**config.mk**
```make
export PLATFORM = ihp-sg13g2
export DESIGN_NAME = mean_rev_engine
export DESIGN_NICKNAME = d
export VERILOG_FILES = /design/src/rtl/mean_rev_engine.sv
export SDC_FILE = /design/constraint.sdc
export NUM_CORES = 1
export LEC_CHECK = 0
export ABC_AREA = 1
export BUFFER_PORTS_ARGS = -buffer_cell sg13g2_buf_2
export CORE_MARGIN = 20
export CORE_UTILIZATION = 55
export DETAILED_ROUTE_END_ITERATION = 8
export GPL_ROUTABILITY_DRIVEN = 0
export PLACE_DENSITY = 0.84
export RECOVER_POWER = 100
export SLEW_MARGIN = 20
export SYNTH_ARGS = -nofsm -noshare
export SYNTH_HDL_FRONTEND = slang
export SYNTH_SLANG_ARGS = --single-unit
```
**constraint.sdc**
```tcl
create_clock -name clk -period 3.66 [get_ports clk]
set_clock_uncertainty 0.15 [all_clocks]
set_input_delay 0.366 -clock clk [delete_from_list [all_inputs] [get_ports clk]]
set_output_delay 0.366 -clock clk [all_outputs]
set_load 0.02 [all_outputs]
```
**src/rtl/mean_rev_engine.sv**
```systemverilog
// rtl/mean_rev_engine.sv - mean-reversion band signal engine with confirmation and cooldown
// Optional stop-loss exit is enabled by defining MEAN_REV_STOP_EN.
module mean_rev_engine #(
  parameter int WIDTH    = 8,
  parameter int CONFIRM  = 2,
  parameter int COOLDOWN = 4
) (
  input  logic             clk,
  input  logic             rst,
  input  logic             in_valid,
  input  logic [WIDTH-1:0] short_sma,
  input  logic [WIDTH-1:0] long_sma,
  input  logic [WIDTH-1:0] current_data,
  input  logic [WIDTH-1:0] threshold,
  output logic             buy_signal,
  output logic             sell_signal,
  output logic [1:0]       position,
  output logic             stop_hit
);

  typedef enum logic [1:0] {
    ST_FLAT  = 2'b00,
    ST_LONG  = 2'b01,
    ST_SHORT = 2'b10,
    ST_COOL  = 2'b11
  } state_t;

  localparam logic [WIDTH+1:0] MAX_VAL = {2'b00, {WIDTH{1'b1}}};
  localparam logic [3:0]       CONF    = 4'(CONFIRM);
  localparam logic [7:0]       CD_LOAD = 8'(COOLDOWN - 1);

  state_t     state, state_n;
  logic [3:0] cnt, cnt_n, cnt_inc;
  logic       dir, dir_n;
  logic [7:0] timer, timer_n;
  logic       buy_n, sell_n, buy_conf, sell_conf;
  logic       stop_exit;

  // Band around the midpoint of the two averages, kept one/two bits wide to avoid wrap.
  logic [WIDTH:0]   sma_sum, mid, lower;
  logic [WIDTH+1:0] upper_raw, upper;
  logic             trend, buy_cand, sell_cand;

  assign sma_sum   = {1'b0, short_sma} + {1'b0, long_sma};
  assign mid       = sma_sum >> 1;
  assign upper_raw = {1'b0, mid} + {2'b00, threshold};
  assign upper     = (upper_raw > MAX_VAL) ? MAX_VAL : upper_raw;
  assign lower     = (mid > {1'b0, threshold}) ? (mid - {1'b0, threshold}) : '0;
  assign trend     = short_sma > long_sma;
  assign buy_cand  = in_valid & trend & ({1'b0, current_data} < lower);
  assign sell_cand = in_valid & ~trend & ({2'b00, current_data} > upper);

`ifdef MEAN_REV_STOP_EN
  logic [WIDTH-1:0] entry;
  logic [WIDTH:0]   thr2, stop_lo;
  logic [WIDTH+1:0] stop_hi_raw, stop_hi;

  assign thr2        = {threshold, 1'b0};
  assign stop_lo     = ({1'b0, entry} > thr2) ? ({1'b0, entry} - thr2) : '0;
  assign stop_hi_raw = {2'b00, entry} + {1'b0, thr2};
  assign stop_hi     = (stop_hi_raw > MAX_VAL) ? MAX_VAL : stop_hi_raw;
  assign stop_exit   = in_valid &
                       (((state == ST_LONG)  & ({1'b0, current_data} < stop_lo)) |
                        ((state == ST_SHORT) & ({2'b00, current_data} > stop_hi)));

  always_ff @(posedge clk) begin
    if (rst) begin
      entry    <= '0;
      stop_hit <= 1'b0;
    end else begin
      stop_hit <= stop_exit;
      if (state == ST_FLAT && (state_n == ST_LONG || state_n == ST_SHORT))
        entry <= current_data;
    end
  end
`else
  assign stop_exit = 1'b0;
  assign stop_hit  = 1'b0;
`endif

  always_ff @(posedge clk) begin
    if (rst) begin
      state       <= ST_FLAT;
      cnt         <= '0;
      dir         <= 1'b0;
      timer       <= '0;
      buy_signal  <= 1'b0;
      sell_signal <= 1'b0;
    end else begin
      state       <= state_n;
      cnt         <= cnt_n;
      dir         <= dir_n;
      timer       <= timer_n;
      buy_signal  <= buy_n;
      sell_signal <= sell_n;
    end
  end

  always_comb begin
    state_n   = state;
    cnt_n     = cnt;
    dir_n     = dir;
    timer_n   = timer;
    cnt_inc   = cnt;
    buy_n     = 1'b0;
    sell_n    = 1'b0;
    buy_conf  = 1'b0;
    sell_conf = 1'b0;

    // dir: 0 = buy side, 1 = sell side
    if (state == ST_COOL) begin
      cnt_n = '0;
      if (timer == '0) state_n = ST_FLAT;
      else             timer_n = timer - 8'd1;
    end else if (in_valid) begin
      if (buy_cand || sell_cand) begin
        if (cnt != '0 && dir == sell_cand) begin
          cnt_inc = (cnt >= CONF) ? CONF : cnt + 4'd1;
        end else begin
          cnt_inc = 4'd1;
          dir_n   = sell_cand;
        end
        if (cnt_inc == CONF) begin
          cnt_n     = '0;
          buy_conf  = ~sell_cand;
          sell_conf = sell_cand;
        end else begin
          cnt_n = cnt_inc;
        end
      end else begin
        cnt_n = '0;
      end
    end

    if (stop_exit) begin
      state_n = ST_COOL;
      timer_n = CD_LOAD;
      cnt_n   = '0;
      sell_n  = (state == ST_LONG);
      buy_n   = (state == ST_SHORT);
    end else begin
      case (state)
        ST_FLAT: begin
          if (buy_conf) begin
            state_n = ST_LONG;
            buy_n   = 1'b1;
          end else if (sell_conf) begin
            state_n = ST_SHORT;
            sell_n  = 1'b1;
          end
        end
        ST_LONG: begin
          if (sell_conf) begin
            state_n = ST_COOL;
            timer_n = CD_LOAD;
            sell_n  = 1'b1;
          end
        end
        ST_SHORT: begin
          if (buy_conf) begin
            state_n = ST_COOL;
            timer_n = CD_LOAD;
            buy_n   = 1'b1;
          end
        end
        default: ;
      endcase
    end
  end

  assign position = state;

endmodule

```
==> metrics.txt <==
source-to-sink clock delay at the later pin of the worst-skew pair between 0.15 and 0.2 ns; Placeable Area 5580 um^2; H-tree level count 1; data required time at the worst endpoint ~3.6 ns; critical path endpoint category flop; crit-path max FO 8; share of final-layout standard cells stronger than drive strength 1 20.9%; HPWL after detailed placement 5430 um; clk sink count 14; max-slew violation total from the final report 0; Net count, final 401; CTS Root Cell buf_4; layout overhead on the synthesized area 13.5%; setup repair bufs after CTS 0; minimum clock period after layout 3.13 ns; number of max-cap violations 0; number of cells upsized or downsized after cts 0; utilization after layout 68.3%; remaining global-route overflow 0; max-fanout violation count 0; maximum clock rate about 0.32 GHz; Pint 328 uW; Vert. Die Dim 118 um; data arrival time of the critical path 3.05 ns; clk buf depth 2; simple-gate portion of the synthesized area 52.5%; detailed-routing iteration count for the pre-antenna-repair pass 4; fraction of the mapped netlist area in compound gates 8.53%; switching power total 163 uW; largest stage delay on the critical path 0.16 ns; maximum number of pins on one net before global-route repair 9; critical path startpoint category input port; combinational family with the most area after synthesis simple AND/OR/NAND/NOR gates; warnings from Yosys 1; Worst Max-Slew Pin Slew between 0.2 and 0.25 ns; Inserted Diodes 0; antenna violations before repair 0; number of instances in the synthesized netlist 310; switching portion of total power roughly 33%; TritonCTS clock tree built; DRT iter0 DRCs 87; category of the most critical setup path in2reg; most common library cell in the layout ignoring fill and taps nand2_1; Worst VDD drop 2.21 mV; multiplexer share of the synthesized area 0%; worst slew margin relative to its limit about nine tenths; I/O pin count 40; Final Instance Count excl. Fillers 364; number of hold buffers added after cts 0; layout filler cell count between 300 and 400; total wirelength of the detailed-routed design 6130 um; setup repair after global routing missed its margin no; DIE AREA 14000 um^2; Yosys cell types 27; TritonCTS buffer count 3; number of vias after detailed routing 1959; critical path's slowest cell buf_1; effective utilization at floorplan 60.1%; floorplan row count 19; clock network fraction of total power between 10% and 20%; number of input and output port buffers inserted 38; run status finished, final reports clean; final antenna-violating net count 0; register share of total power 43.1%; syn_area_per_cell around 11 um^2; number of global-route vias before repair 2004; final hold slack 0.160 ns; most numerous cell on the critical path nand2_2; leading cell types in the layout, fill and taps excluded nand2_1 (62), inv_1 (41), buf_2 (34); fraction of synthesized cell area in xor and xnor cells 11.2%; final period utilization 85.6%; worst min-delay path class reg2reg; endpoints failing setup 0; width of the die approximately 120 um; clock transition at the register clock pins on the worst setup and hold paths after CTS ~0.05 ns; number of remaining DRC errors 0; drt wl/cell 16.8 um; power density over the cells 129 nW/um^2; number of endpoints with negative hold slack in the final report 0; global router's overall resource usage 6.26%; combinational fraction of design power 44.8%; setup slack at placement 0.459 ns; summed negative setup slack over all endpoints 0 ns; vias per std cell 5.38; part of the Yosys area used for sequential elements around 20%; well tap count 0; #FFs+latches synth 14; Netlist Area Pre-Place around 3400 um^2; worst setup slack after layout 0.525 ns; placed instance count 361; wire length of the first global-routing pass 10400 um; static leakage 0.125 uW
[cells by family (layout without fill, tap and decap cells)]
family / Yosys count / after routing
AO/OA/AOI/OAI: 31 / 31
XOR/XNOR: 26 / 26
buffers and inverters: 42 / 83
flip-flops: 14 / 14
other: 2 / 15
AND/OR/NAND/NOR: 195 / 195
[critical path, delay by kind of cell]
kind	cells	cell delay [ns]
compound gates	1	0.15
buf+inv	2	0.23
simple gates	32	2.33
[path summary, 6_finish.rpt]
check,start,endpoint,slack (ns),cells after the start
min reg2reg,timer[7]$_SDFF_PP0_,timer[7]$_SDFF_PP0_,0.16,2
max reg2reg,position[0]$_SDFF_PP0_,timer[6]$_SDFF_PP0_,2.01,7
max,short_sma[0],timer[1]$_SDFF_PP0_,0.53,35
min,timer[7]$_SDFF_PP0_,timer[7]$_SDFF_PP0_,0.16,2
[per-stage QoR]
step | instance area [um^2] | total power [uW]
global route | 3810 | 528
floorplan | 3450 | 388
global placement | 3800 | 430
finish | 3810 | 491
detailed placement | 3800 | 435
CTS | 3840 | 494
[synth_stat cells]
library cell | instances | area (um^2)
nand2b_1 | 11 | 99.8
dfrbpq_1 | 14 | 686
and2_1 | 2 | 18.1
nor2_1 | 22 | 160
nand2_2 | 35 | 381
a22oi_1 | 1 | 10.8
nor4_1 | 2 | 21.8
xnor2_1 | 19 | 276
buf_1 | 1 | 7.26
a21o_1 | 1 | 12.7
nand3_1 | 33 | 299
nand2_1 | 58 | 421
a21oi_1 | 14 | 127
nor3_2 | 4 | 65.3
nor3_1 | 9 | 81.6
or3_1 | 1 | 12.7
and3_1 | 1 | 12.7
nor2b_2 | 2 | 25.4
nand4_1 | 3 | 32.7
tiehi | 1 | 7.26
inv_1 | 41 | 223
nand3b_1 | 5 | 63.5
o21ai_1 | 15 | 136
nor2_2 | 3 | 32.7
tielo | 1 | 7.26
nor2b_1 | 4 | 36.3
xor2_1 | 7 | 102
[sequential cells by signal (all words and copies together), names as in the netlist]
name         count
timer            8
cnt              1
dir              1
buy_signal       1
position         2
sell_signal      1
[power by group through the flow]
| stage | Sequential (uW) | Clock [uW] | Combinational (uW) |
|---|---|---|---|
| global placement | 215 | 0 | 215 |
| CTS | 212 | 61.7 | 221 |
| floorplan | 214 | 0 | 174 |
| detailed placement | 215 | 0 | 220 |
| global route | 212 | 66.7 | 250 |
| finish | 212 | 59.5 | 220 |
[layout make-up]
| class | instances | area (um^2) | share of cell area (%) |
|---|---|---|---|
| Tie cell | 15 | 109 | 2.86 |
| Sequential cell | 14 | 686 | 18.0 |
| Clock buffer | 3 | 43.5 | 1.14 |
| Inverter | 41 | 223 | 5.85 |
| Timing Repair Buffer | 39 | 345 | 9.04 |
| Multi-Input combinational cell | 252 | 2410 | 63.1 |
[layer usage]
metal	global-route usage (%)	wire length, um
Metal2	14.5	3110
Metal3	10.9	2910
Metal4	0	106
Metal5	0	0
Power figures use the tool's default switching activity.
